<file path="src/rtl/mem_arb_pkg.sv">
`default_nettype none
// ============================================================================
//  Module      : mem_arb_pkg
//  Description : Shared types and constants for the two-port memory arbiter.
//  Revision    : 1.0  initial release
// ============================================================================
package mem_arb_pkg;

    // Owner of the response slot one cycle after a read is accepted.
    typedef enum logic [1:0] {
        NONE = 2'd0,
        IBUS = 2'd1,
        DBUS = 2'd2
    } owner_t;

    // Longest run of consecutive cycles the iBus may be denied under fixed priority.
    localparam int MAX_WAIT_DEFAULT = 4;

endpackage : mem_arb_pkg
`default_nettype wire

</file>
<file path="src/rtl/mem_arb_grant.sv">
`default_nettype none
// ============================================================================
//  Module      : mem_arb_grant
//  Description : Grant decision between iBus and dBus. The default build uses
//                fixed dBus priority with an iBus starvation guard; defining
//                MEM_ARB_RR_EN selects a 2-way round-robin instead.
//  Revision    : 1.0  initial release
// ============================================================================
module mem_arb_grant
    import mem_arb_pkg::*;
#(
    parameter int MAX_WAIT = MAX_WAIT_DEFAULT
) (
    input  logic clk,
    input  logic rst,
    input  logic i_ibus_valid,
    input  logic i_dbus_valid,
    output logic o_grant_i,
    output logic o_grant_d
);

    logic w_grant_i;
    logic w_grant_d;

`ifdef MEM_ARB_RR_EN

    // Pointer names the requester that wins the next contended cycle.
    owner_t r_ptr;

    // Grant: single requester wins outright, contention goes to the pointer owner.
    always_comb begin
        w_grant_i = 1'b0;
        w_grant_d = 1'b0;
        if (!rst) begin
            if (i_ibus_valid && i_dbus_valid) begin
                w_grant_i = (r_ptr == IBUS);
                w_grant_d = (r_ptr != IBUS);
            end else begin
                w_grant_i = i_ibus_valid;
                w_grant_d = i_dbus_valid;
            end
        end
    end

    // Pointer moves to the other requester after every grant.
    always_ff @(posedge clk) begin
        if (rst) begin
            r_ptr <= IBUS;
        end else if (w_grant_i) begin
            r_ptr <= DBUS;
        end else if (w_grant_d) begin
            r_ptr <= IBUS;
        end
    end

`else

    // Counter must hold MAX_WAIT; keep at least one bit for MAX_WAIT of 0.
    localparam int              SW         = (MAX_WAIT < 1) ? 1 : $clog2(MAX_WAIT + 1);
    localparam logic [SW-1:0]   c_MAX_WAIT = SW'(MAX_WAIT);
    localparam logic [SW-1:0]   c_ONE      = SW'(1);

    logic [SW-1:0] r_starve;

    // Grant: dBus wins contention unless the iBus has waited MAX_WAIT cycles.
    always_comb begin
        w_grant_i = 1'b0;
        w_grant_d = 1'b0;
        if (!rst) begin
            if (i_ibus_valid && i_dbus_valid) begin
                w_grant_i = (r_starve == c_MAX_WAIT);
                w_grant_d = (r_starve != c_MAX_WAIT);
            end else begin
                w_grant_i = i_ibus_valid;
                w_grant_d = i_dbus_valid;
            end
        end
    end

    // Count consecutive iBus denials; clear when served or not requesting.
    always_ff @(posedge clk) begin
        if (rst) begin
            r_starve <= '0;
        end else if (!i_ibus_valid || w_grant_i) begin
            r_starve <= '0;
        end else if (r_starve != c_MAX_WAIT) begin
            r_starve <= r_starve + c_ONE;
        end
    end

`endif

    assign o_grant_i = w_grant_i;
    assign o_grant_d = w_grant_d;

endmodule : mem_arb_grant
`default_nettype wire

</file>
<file path="src/rtl/mem_arbiter.sv">
`default_nettype none
// ============================================================================
//  Module      : mem_arbiter
//  Description : Arbitrates an instruction bus and a data bus onto one
//                single-port SRAM with 1-cycle read latency. Read data is
//                passed straight through to whichever bus owns the response.
//                Build option: MEM_ARB_RR_EN selects round-robin arbitration
//                (default is fixed dBus priority with iBus starvation guard).
//  Revision    : 1.0  initial release
// ============================================================================
module mem_arbiter
    import mem_arb_pkg::*;
#(
    parameter int DEPTH    = 8192,
    parameter int MAX_WAIT = MAX_WAIT_DEFAULT
) (
    input  logic                        clk,
    input  logic                        rst,
    // instruction fetch port
    input  logic                        i_cmd_valid,
    output logic                        i_cmd_ready,
    input  logic [31:0]                 i_cmd_addr,
    output logic                        i_rsp_valid,
    output logic [31:0]                 i_rsp_data,
    // data port
    input  logic                        d_cmd_valid,
    output logic                        d_cmd_ready,
    input  logic [31:0]                 d_cmd_addr,
    input  logic [31:0]                 d_cmd_wdata,
    input  logic [3:0]                  d_cmd_mask,
    input  logic                        d_cmd_wr,
    output logic                        d_rsp_valid,
    output logic [31:0]                 d_rsp_data,
    // SRAM port
    output logic                        mem_en,
    output logic                        mem_we,
    output logic [$clog2(DEPTH)-1:0]    mem_addr,
    output logic [31:0]                 mem_wdata,
    output logic [3:0]                  mem_mask,
    input  logic [31:0]                 mem_rdata
);

    localparam int AW = $clog2(DEPTH);

    logic   w_grant_i;
    logic   w_grant_d;
    owner_t r_rsp_owner;

    // Only the word index inside the memory is used; the rest of each
    // address is folded here so the wrap-around is explicit.
    logic   w_unused_addr;
    assign  w_unused_addr = ^{i_cmd_addr, d_cmd_addr};

    mem_arb_grant #(
        .MAX_WAIT     (MAX_WAIT)
    ) u_grant (
        .clk          (clk),
        .rst          (rst),
        .i_ibus_valid (i_cmd_valid),
        .i_dbus_valid (d_cmd_valid),
        .o_grant_i    (w_grant_i),
        .o_grant_d    (w_grant_d)
    );

    assign i_cmd_ready = w_grant_i;
    assign d_cmd_ready = w_grant_d;

    // Steer the granted command onto the SRAM in the same cycle.
    always_comb begin
        mem_en    = w_grant_i | w_grant_d;
        mem_we    = w_grant_d & d_cmd_wr;
        mem_addr  = w_grant_d ? d_cmd_addr[AW+1:2] : i_cmd_addr[AW+1:2];
        mem_wdata = w_grant_d ? d_cmd_wdata : 32'h0;
        mem_mask  = w_grant_d ? d_cmd_mask  : 4'h0;
    end

    // Remember who issued this cycle's read so next cycle's data is routed to it.
    always_ff @(posedge clk) begin
        if (rst) begin
            r_rsp_owner <= NONE;
        end else if (w_grant_i) begin
            r_rsp_owner <= IBUS;
        end else if (w_grant_d && !d_cmd_wr) begin
            r_rsp_owner <= DBUS;
        end else begin
            r_rsp_owner <= NONE;
        end
    end

    // A read in flight when reset arrives is dropped rather than delivered.
    assign i_rsp_valid = (r_rsp_owner == IBUS) && !rst;
    assign d_rsp_valid = (r_rsp_owner == DBUS) && !rst;
    assign i_rsp_data  = mem_rdata;
    assign d_rsp_data  = mem_rdata;

endmodule : mem_arbiter
`default_nettype wire

</file>
<file path="config.mk">
export PLATFORM = ihp-sg13g2
export DESIGN_NAME = mem_arbiter
export DESIGN_NICKNAME = d
export VERILOG_FILES = /design/src/rtl/mem_arb_pkg.sv /design/src/rtl/mem_arb_grant.sv /design/src/rtl/mem_arbiter.sv
export SDC_FILE = /design/constraint.sdc
export NUM_CORES = 1
export LEC_CHECK = 0
export ABC_AREA = 1
export BUFFER_PORTS_ARGS = -buffer_cell sg13g2_buf_2
export CAP_MARGIN = 20
export CORE_UTILIZATION = 28
export CTS_CLUSTER_SIZE = 5
export DETAILED_ROUTE_END_ITERATION = 10
export PLACE_DENSITY_LB_ADDON = 0.05
export REMOVE_ABC_BUFFERS = 1
export SYNTH_ARGS = -nofsm -noshare
export SYNTH_HDL_FRONTEND = slang
export SYNTH_SLANG_ARGS = --single-unit
</file>
<file path="constraint.sdc">
create_clock -name clk -period 1.54 [get_ports clk]
set_input_delay 0.308 -clock clk [delete_from_list [all_inputs] [get_ports clk]]
set_output_delay 0.308 -clock clk [all_outputs]
set_load 0.005 [all_outputs]
</file>
* Yosys cells after proc, flatten, opt, wreduce, memory -nomap -nowiden
Cells that the tools add are included.
** Storage, ports and cells
- Register bits after elaboration :: 5
- Input port bits :: 137
- Output and inout port bits :: 119
- Word-level logic and storage cells :: 29
** Cells by class
- Add/sub/neg operators :: 1
- Equal/unequal tests :: 4
- Multiplexer cells :: 9
- Bitwise gates (word level) :: 2
- Reductions and logical operators :: 10
** Operator list (number)
- 32-bit two-way mux :: 1
- 13-bit two-way mux :: 1
- 1-bit two-way mux :: 5
- 1-bit logical AND :: 4
- 4-bit two-way mux :: 1
- 2-bit OR reduction :: 2
- 3-bit by 1-bit adder with 3-bit output, second input constant :: 1
- 3-bit == test, second input constant :: 1
- 1-bit zero test :: 3
- 3-bit != test, second input constant :: 1
- 2-bit by 1-bit == test with 1-bit output, second input constant :: 1
- 2-bit == test, second input constant :: 1
- 2-bit two-way mux :: 1
- 1-bit AND :: 1
- 1-bit logical OR :: 1
- 1-bit bitwise OR :: 1

* Longest topological paths before layout
Gate-level depths: netlist of the first run.
- Word-level depth :: 6
- Mapped depth :: 8
- Gate-level depth less buffers :: 5

* Modules after synthesis
Synthesis of the first run repeated with hierarchy kept, for this count alone.
** Unflattened totals
- Cell total of the unflattened synthesis :: 224
- Area total of the unflattened synthesis :: 2021.2 sq um
** By module, submodules not included
- mem_arbiter :: times used 1, cells each 200, area each 1696.5 sq um, sequential area each 98.0 sq um
- mem_arb_grant :: times used 1, cells each 24, area each 324.8 sq um, sequential area each 147.0 sq um

* Worst setup path after synthesis of the first run
Ideal clock, no wire load.
- Kind :: in2out
- Start point :: in d_cmd_valid
- End point :: out mem_addr[10]
- Arrival :: 0.751 ns
- Path slack :: 0.481 ns
- Stages on the path :: 5
- Buffers on the path :: 1
- Cells stage by stage :: inv_2 nor2_2 buf_1 nand3_1 nand2_1
** Between the ends
- Longest elaborated chain between the ends :: 4
** Ends and longest elaborated chain
- from (decl) :: line mem_arbiter.sv:26 : input logic d_cmd_valid,
- 1-bit logical AND :: line mem_arb_grant.sv:70 : if (i_ibus_valid && i_dbus_valid) begin
- 1-bit two-way mux (*) :: line mem_arb_grant.sv:70
- 1-bit two-way mux (*) :: line mem_arb_grant.sv:69 : if (!rst) begin
- 13-bit two-way mux (*) :: line mem_arbiter.sv:72 : mem_addr = w_grant_d ? d_cmd_addr[AW+1:2] : i_cmd_addr[AW+1:2];
- to (decl) :: line mem_arbiter.sv:37 : output logic [$clog2(DEPTH)-1:0] mem_addr,
Every way passes the cells marked *; elsewhere a longest branch is shown, timed or not.

* Worst setup path in the final report of the first run
- Start point :: reg u_grant.r_starve[0]
- End point :: out mem_wdata[23]
** Between the ends
- Longest elaborated chain between the ends :: 4
** Ends and longest elaborated chain
- from (decl) :: line mem_arb_grant.sv:63 : logic [SW-1:0] r_starve;
- from (signal assigned) :: line mem_arb_grant.sv:87 : r_starve <= r_starve + c_ONE;
- 3-bit != test :: line mem_arb_grant.sv:72 : w_grant_d = (r_starve != c_MAX_WAIT);
- 1-bit two-way mux :: line mem_arb_grant.sv:70
- 1-bit two-way mux :: line mem_arb_grant.sv:69
- 32-bit two-way mux :: line mem_arbiter.sv:73 : mem_wdata = w_grant_d ? d_cmd_wdata : 32'h0;
- to (decl) :: line mem_arbiter.sv:38 : output logic [31:0] mem_wdata,
No other way between the ends.

==> metrics.csv, run 1 <==
metric;value;unit
Post-CTS Setup Repair Bufs;0;
crit path max-delay cell type;dfrbpq_1;
clk slew on worst S/H paths;0.03;ns
Final #Nets;388;
Max Transition Viols Final;0;
CTS H-tree lvls;1;
wire per inst;34.6;um
Ant. Diodes;0;
IO Pins;256;
worst skew pair latency;0.16;ns
CTS Buffer Depth;2;
RePlAce Congestion;0.615;
commonest non-fill, non-tap cell in the layout;buf_2;
post-CTS sizing;0;
endpoints failing setup;0;
Clock Skew;0.000885;ns
CP Max Fanout;7;
Critical Path RT;1.23;ns
Initial Utilization;0.300;
Peak VDD IR;0.00166;V
initial DRC count;33;
height of the chip;115;um
RSZ-0062 raised after global routing;no;
Yosys cell types;19;
I/O Buffers;121;
pin count of the biggest net entering global routing;9;
Inserted Clock Buffers;3;
vias in the first global route;1358;
first-pass GRT wire length;11200;um
CTS tree;done;
yosys warns;1;
Arrival @ worst endpoint;1.06;ns
Worst Hold Class;in2reg;
clock sinks;5;
Non-Filler Instances;250;
Setup crit end kind;primary output;
drt first pass iters;4;
total track usage;0.0835;
via count;1268;
hold path startpoint;d_cmd_wr;
# hold bufs at CTS;0;
max incr delay on CP;0.20;ns
leakage power;237;nW
die area;0.0133;sq mm
DP Wirelength;8050;um
Post-Route Utilization;0.409;
number of synthesized register bits;5;
max frequency;0.731;GHz
period utilization;0.888;
share of layout cells above drive strength 1;0.580;
Metal3 wire length;4490;um
syn avg cell area;9.99;sq um
most frequent cells in the layout;buf_2 (124), nor2b_1 (38), nand2_1 (17);
site row count;20;
worst r2r src;u_grant.r_starve[0];
Max-Cap Viols;0;
CP cell instances;nor2_2 -> nand3_1 -> nand2_2 -> buf_4 -> buf_1 -> nor2b_1 -> buf_2;
Tot Pwr;0.000480;W
Final Hold Fails;0;
Setup CP Type;reg2out;
Critical Path Source Type;flip-flop;
tapcell count;0;
final wirelength;8660;um
Power Density;195;mW/mm^2
Syn Std Cell Area;0.00181;sq mm
Metal4 WL;137;um
antenna viol nets, final;0;
Residual DRC;0;
Setup crit start;u_grant.r_starve[0];
min Tclk post-route;1.37;ns
DP Cell Count;246;
Root Driver;buf_4;
sequential area share after synthesis;0.135;
total core area;0.00602;sq mm
initial antenna violation count;0;
post-synthesis cell count;181;
Via density;5.07;
run status;complete, no violations;
Layout area overhead;36.3;%
WL Metal2;2960;um
total global routing overflow;0;
max-fanout violation count;0;
Worst slew margin;0.940;
Die X;115;um
Worst-Margin Slew;0.150;ns
==> critical path: cells and delay by family (launching register included) <==
kind	cells	cell delay, ns
buffers and inverters	3	0.34
AND/OR/NAND/NOR	4	0.37
flip-flops	1	0.20
==> report_power, final <==
part | internal, W | total (W) | switching [W]
Clock | 0.0000728 | 0.000107 | 0.0000340
Combinational | 0.000119 | 0.000192 | 0.0000729
Sequential | 0.000180 | 0.000181 | 0.00000127
==> through the flow <==
step / setup WS [ns] / hold slack [ns] / setup TNS, ns / area (sq um)
final: 0.172 / 0.272 / 0 / 2470
after global routing: 0.0677 / 0.269 / 0 / 2470
after CTS: 0.147 / 0.271 / 0 / 2470
after detailed placement: 0.175 / 0.356 / 0 / 2420
after global placement: 0.184 / 0.354 / 0 / 2420
after floorplan: -0.0871 / 0.335 / -1.90 / 1180
==> state kept, by name, summed over array words and instances, names as in the netlist <==
name	count
u_grant.r_starve	3
r_rsp_owner	2
==> path summary, 6_finish.rpt <==
kind,to,slack [ns],cells past startpoint
worst max-delay path,mem_wdata[23],0.17,7
worst min register to register,u_grant.r_starve[0],0.36,2
worst min-delay path,r_rsp_owner[1],0.27,2
worst max register to register,r_rsp_owner[1],0.62,6
==> cell type report <==
class                      count  area [sq um]
clock buffer                   3          43.5
multi-input combinational     96           864
tie                            5          36.3
sequential                     5           245
inverter                       6          34.5
fill                         417          3560
clock inverter                 1          5.44
timing repair buffer         134          1240
==> cell usage after synthesis (all sizes together) <==
cell	count	area, sq um
inv	6	34.5
dfrbpq	5	245
xnor2	1	14.5
nor3	3	27.2
nand2b	1	9.07
buf	73	659
tiehi	1	7.26
a21oi	3	27.2
nor2b	38	345
nor2	6	50.8
nand2	29	254
nand3	15	136
==> logic make-up (layout without fill, tap and decap cells) <==
logic type | after synthesis | count (layout) | share of synthesized area
buf+inv | 79 | 144 | 0.383
other cells | 1 | 5 | 0.00401
simple gates | 92 | 92 | 0.454
xor+xnor | 1 | 1 | 0.00802
flops | 5 | 5 | 0.135
compound gates | 3 | 3 | 0.0150
==> layer usage <==
metal,up-vias,track usage,part of all wire
Metal1,622,-,-
Metal2,561,0.122,0.34
Metal3,42,0.156,0.52
Metal4,43,0.00560,0.016
Metal5,-,0.0399,0.12
(Power assumes the default switching activity.)
==> inputs of run 2 (changes only) <==
--- a/config.mk
+++ b/config.mk
@@ -8,10 +8,12 @@
 export ABC_AREA = 1
 export BUFFER_PORTS_ARGS = -buffer_cell sg13g2_buf_2
 export CAP_MARGIN = 20
-export CORE_UTILIZATION = 28
+export CORE_UTILIZATION = 29
+export CTS_BUF_LIST = sg13g2_buf_8
 export CTS_CLUSTER_SIZE = 5
 export DETAILED_ROUTE_END_ITERATION = 10
-export PLACE_DENSITY_LB_ADDON = 0.05
+export GPL_TIMING_DRIVEN = 0
+export PLACE_DENSITY = 0.88
 export REMOVE_ABC_BUFFERS = 1
 export SYNTH_ARGS = -nofsm -noshare
 export SYNTH_HDL_FRONTEND = slang
==> metrics.csv, run 2 (same netlist as run 1, synthesis figures left out) <==
metric;value;unit;change
Max-Cap Viols;0;;unchanged
crit path max-delay cell type;nand3_1;;
Die X;114;um;-1.2%
first-pass GRT wire length;11400;um;+1.0%
Place WS;-0.602;ns;-0.777 ns
max incr delay on CP;0.13;ns;-0.07 ns
Final Hold Fails;0;;unchanged
Critical Path Source Type;primary input;;
clk slew on worst S/H paths;0.02;ns;about the same
Residual DRC;0;;unchanged
worst path buffer plus inverter count;7;;+4
worst r2r src;u_grant.r_starve[0];;
DP Wirelength;7970;um;-1.0%
Peak VDD IR;0.00213;V;+28%
final wirelength;8720;um;+0.73%
hold path startpoint;d_cmd_wr;;
flop-to-flop setup slack;0.59;ns;-0.03 ns
Via density;5.02;;-0.95%
Max Transition Viols Final;0;;unchanged
leakage power;232;nW;-2.0%
Final #Nets;390;;+0.52%
Initial Utilization;0.304;;+0.00366
Tot Pwr;0.000575;W;+20%
Clock Skew;0.000799;ns;-0.0000854 ns
Worst slew margin;0.938;;-0.00225
vias in the first global route;1404;;+3.4%
CP cell instances;buf_2 -> nand3_1 -> buf_4 -> nand2_2 -> buf_8 -> buf_8 -> buf_8 -> buf_4 -> nor2b_1 -> buf_2;;
commonest non-fill, non-tap cell in the layout;buf_2;;
via count;1266;;-0.16%
IO Pins;256;;unchanged
RePlAce Congestion;0.609;;-0.96%
CP Max Fanout;8;;+1
Worst-Margin Slew;0.155;ns;+0.00564 ns
worst skew pair latency;0.12;ns;-0.04 ns
height of the chip;114;um;-1.2%
CTS H-tree lvls;1;;unchanged
pin count of the biggest net entering global routing;9;;unchanged
drt first pass iters;4;;unchanged
Ant. Diodes;0;;unchanged
final worst slack;0.0764;ns;-0.0960 ns
Inserted Clock Buffers;3;;unchanged
most flop-heavy register;u_grant.r_starve;;
largest registers;u_grant.r_starve: 3 flops, r_rsp_owner: 2 flops;;
RSZ-0062 raised after global routing;yes;;
tapcell count;0;;unchanged
Setup CP Type;in2out;;
Arrival @ worst endpoint;1.16;ns;+0.10 ns
initial DRC count;68;;+110%
antenna viol nets, final;0;;unchanged
Worst Hold Class;in2reg;;
Setup crit end kind;primary output;;
min Tclk post-route;1.46;ns;+0.0960 ns
Root Driver;buf_8;;
Crit path top cell by count;buf_8;;
Largest register FFs;3;;unchanged
initial antenna violation count;0;;unchanged
max-fanout violation count;0;;unchanged
wire per inst;34.6;um;about the same
Critical Path RT;1.23;ns;about the same
total core area;0.00595;sq mm;-1.2%
CTS Buffer Depth;2;;unchanged
period utilization;0.950;;+0.0623
max frequency;0.683;GHz;-6.6%
CTS tree;done;;
die area;0.0130;sq mm;-2.4%
Power Density;224;mW/mm^2;+15%
site row count;20;;unchanged
I/O Buffers;121;;unchanged
most frequent cells in the layout;buf_2 (125), nor2b_1 (34), nand2_1 (17);;
CP top delay family;buffers and inverters;;
share of layout cells above drive strength 1;0.611;;+0.0311
clock sinks;5;;unchanged
total track usage;0.0864;;+0.00283
total global routing overflow;0;;unchanged
Setup crit start;i_cmd_valid;;
run status;complete, no violations;;
Layout area overhead;42.1;%;
endpoints failing setup;0;;unchanged
## run 2: changes by cell type in the layout (fill, tap and decap cells not counted)
cell     previous run  this run
buf_8               2         7
nor2b_1            38        34
nor2b_2             0         4
buf_1               7         4
buf_2             124       125
buf_4               4         3
## run 2: layout make-up
cell class	count	area (sq um)
clock buffer	3	70.8
inverter	6	34.5
sequential	5	245
timing repair buffer	136	1300
tie	5	36.3
clock inverter	1	5.44
fill	384	3380
multi-input combinational	96	878
## run 2: worst reg2reg max path, stage by stage (launching register included)
cell and delay [ns]:
dfrbpq_1 0.21, nor2_2 0.05, nand3_1 0.06, buf_1 0.10, buf_1 0.17, nand3_1 0.15, nor2_1 0.08
## run 2: timing repair
action                     CTS  global route
resized for setup           17             8
hold buffers                 0             0
setup endpoints to repair   50            22
pin swaps                    2             1
setup buffers                4             0
## run 2: stage by stage
stage	util	cell area (sq um)	hold slack [ns]	std cells	TNS [ns]
2_1_floorplan	-	1180	0.335	112	-1.90
3_3_place_gp	0.383	2280	0.352	233	-33.48
3_5_place_dp	0.398	2370	0.363	246	-19.41
4_1_cts	0.427	2540	0.311	252	0
5_1_grt	0.432	2570	0.319	252	-0.0126
6_report	0.432	2570	0.310	252	0
## run 2: worst paths after layout
| path | end | cells past startpoint |
|---|---|---|
| worst max register to register | u_grant.r_starve[1] | 6 |
| worst min-delay path | r_rsp_owner[1] | 2 |
| worst max-delay path | mem_wdata[30] | 10 |
| worst min register to register | u_grant.r_starve[0] | 2 |
## run 2: per-layer routing
metal / track usage / wire length [um]
Metal2: 0.146 / 3280
Metal4: 0.00148 / 85
Metal3: 0.157 / 4520
Metal5: 0.0342 / 835
## run 2: power by group
part	switching, W	internal, W	total (W)
combinational	0.0000761	0.000127	0.000203
sequential	0.00000141	0.000180	0.000181
clock	0.0000462	0.000145	0.000191
==> inputs of run 3 (changes only) <==
--- a/config.mk
+++ b/config.mk
@@ -6,7 +6,7 @@
 export NUM_CORES = 1
 export LEC_CHECK = 0
 export ABC_AREA = 1
-export BUFFER_PORTS_ARGS = -buffer_cell sg13g2_buf_2
+export BUFFER_PORTS_ARGS = -buffer_cell sg13g2_buf_1
 export CAP_MARGIN = 20
 export CORE_UTILIZATION = 29
 export CTS_BUF_LIST = sg13g2_buf_8
==> metrics.csv, run 3 (same netlist as run 1, synthesis figures left out) <==
metric;value;unit;change
run status;complete, no violations;;
site row count;20;;unchanged
Final Hold Fails;0;;unchanged
worst skew pair latency;0.12;ns;about the same
total track usage;0.0859;;-0.000483
sequential share of power;0.330;;+0.015
leakage power;234;nW;+0.72%
final worst slack;0.0722;ns;-0.00413 ns
Clk pwr share;0.347;;+0.015
CTS tree;done;;
total global routing overflow;0;;unchanged
Clock Skew;0.00127;ns;+0.000472 ns
pin count of the biggest net entering global routing;9;;unchanged
DP Wirelength;7890;um;-1.0%
tapcell count;0;;unchanged
# fillers;395;;+2.9%
max incr delay on CP;0.10;ns;-0.03 ns
Setup crit end kind;primary output;;
first-pass GRT wire length;11100;um;-2.2%
Setup CP Type;in2out;;
Metal3 wire length;4400;um;-2.9%
min Tclk post-route;1.47;ns;+0.00413 ns
Inserted Clock Buffers;3;;unchanged
Place WS;-0.682;ns;-0.0806 ns
die area;0.0130;sq mm;unchanged
Cell Int Power;0.000427;W;-5.4%
Top Metal Used;Metal5;;
clock sinks;5;;unchanged
max-fanout violation count;0;;unchanged
CTS H-tree lvls;1;;unchanged
vias in the first global route;1367;;-2.6%
Ant. Diodes;0;;unchanged
Layout area overhead;35.6;%;
IO Pins;256;;unchanged
via count;1261;;-0.39%
Root Driver;buf_8;;
Via density;4.87;;-3.1%
Psw;0.000124;W;+0.53%
Largest register FFs;3;;unchanged
Metal4 WL;82;um;-3.5%
drt first pass iters;4;;unchanged
Final Cell Area;0.00245;sq mm;-4.6%
Crit path top cell by count;buf_8;;
total core area;0.00595;sq mm;unchanged
R2R depth;8;;+2
RePlAce Congestion;0.621;;+2.1%
Worst Hold Class;in2reg;;
endpoints failing setup;0;;unchanged
max frequency;0.681;GHz;-0.28%
largest registers;u_grant.r_starve: 3 flops, r_rsp_owner: 2 flops;;
wire per inst;33.7;um;-2.7%
Worst-Margin Slew;0.137;ns;-0.0184 ns
share of layout cells above drive strength 1;0.166;;-0.445
most frequent cells in the layout;buf_1 (123), nor2b_1 (35), nand2_1 (17);;
WL Metal2;3390;um;+3.5%
commonest non-fill, non-tap cell in the layout;buf_1;;
clk slew on worst S/H paths;0.02;ns;about the same
I/O Buffers;121;;unchanged
Die X;114;um;unchanged
Peak VDD IR;0.00306;V;+44%
crit path max-delay cell type;buf_8;;
final wirelength;8720;um;about the same
initial antenna violation count;0;;unchanged
Residual DRC;0;;unchanged
Hold Path Depth;2;;unchanged
most flop-heavy register;u_grant.r_starve;;
switching share of power;0.225;;+0.0104
Placed Area;0.00215;sq mm;-9.3%
Max-Cap Viols;0;;unchanged
antenna viol nets, final;0;;unchanged
CP Max Fanout;8;;unchanged
Final #Nets;397;;+1.8%
Critical Path Source Type;primary input;;
CP cell instances;buf_2 -> nand3_1 -> buf_1 -> buf_4 -> nand2_2 -> buf_8 -> buf_8 -> buf_8 -> buf_8 -> nor2b_2 -> buf_2;;
Power Density;225;mW/mm^2;+0.52%
Critical Path RT;1.23;ns;about the same
height of the chip;114;um;unchanged
WHS;0.315;ns;+0.00502 ns
period utilization;0.953;;+0.00268
initial DRC count;69;;+1.5%
Tot Pwr;0.000552;W;-4.1%
CTS Buffer Depth;2;;unchanged
Comb power frac;0.323;;-0.030
Max Transition Viols Final;0;;unchanged
Arrival @ worst endpoint;1.16;ns;about the same
Worst slew margin;0.945;;+0.00733
Initial Utilization;0.304;;unchanged
==> run 3: changes by cell type in the layout (fill, tap and decap cells not counted) <==
cell      change
buf_8         +2
dfrbpq_1      -2
buf_4         +1
buf_2       -115
buf_1       +119
nor2b_2       -1
dfrbpq_2      +2
nor2b_1       +1
==> run 3: critical path: cells and delay by family <==
kind                   cells  cell delay [ns]
buffers and inverters      8             0.67
AND/OR/NAND/NOR            3             0.18
==> run 3: final timing paths <==
kind / start / to / slack, ns
setup reg to reg: u_grant.r_starve[0] / u_grant.r_starve[0] / 0.51
hold reg to reg: u_grant.r_starve[0] / u_grant.r_starve[0] / 0.34
hold / removal: d_cmd_wr / r_rsp_owner[1] / 0.31
setup / recovery: i_cmd_valid / mem_mask[2] / 0.07
==> run 3: repair_timing <==
action | 4_1_cts | 5_1_grt
setup buffers | 12 | 3
pin swaps | 3 | 2
resized for setup | 22 | 19
endpoints found under the setup margin | 50 | 40
hold buffers | 0 | 0
==> run 3: final cells by class <==
| cell class | count | area, sq um | share of cell area |
|---|---|---|---|
| clock buffers | 3 | 70.8 | 0.0288 |
| clock inverters | 1 | 5.44 | 0.00222 |
| inverters | 6 | 34.5 | 0.0141 |
| multi-input cells | 96 | 875 | 0.357 |
| flip-flops and latches | 5 | 249 | 0.101 |
| tie cells | 5 | 36.3 | 0.0148 |
| repair buffers | 143 | 1180 | 0.482 |
==> run 3: stage by stage <==
| stage | setup TNS, ns | util | cells |
|---|---|---|---|
| floorplan | -1.90 | - | 112 |
| global placement | -35.20 | 0.346 | 233 |
| detailed placement | -22.93 | 0.362 | 246 |
| CTS | 0 | 0.402 | 260 |
| global route | -0.0168 | 0.412 | 259 |
| finish | 0 | 0.412 | 259 |
==> run 3: power groups by stage <==
| stage | combinational, W | clock [W] | sequential, W |
|---|---|---|---|
| after floorplan | 0.0000674 | 0 | 0.000182 |
| after detailed placement | 0.000157 | 0 | 0.000183 |
| after CTS | 0.000170 | 0.000193 | 0.000182 |
| final | 0.000178 | 0.000192 | 0.000182 |
| after global routing | 0.000195 | 0.000201 | 0.000182 |
| after global placement | 0.000149 | 0 | 0.000182 |
==> run 3: per-layer routing <==
metal	track usage	vias up
Metal1	-	642
Metal2	0.155	533
Metal3	0.149	48
Metal4	0.00148	38
Metal5	0.0342	-
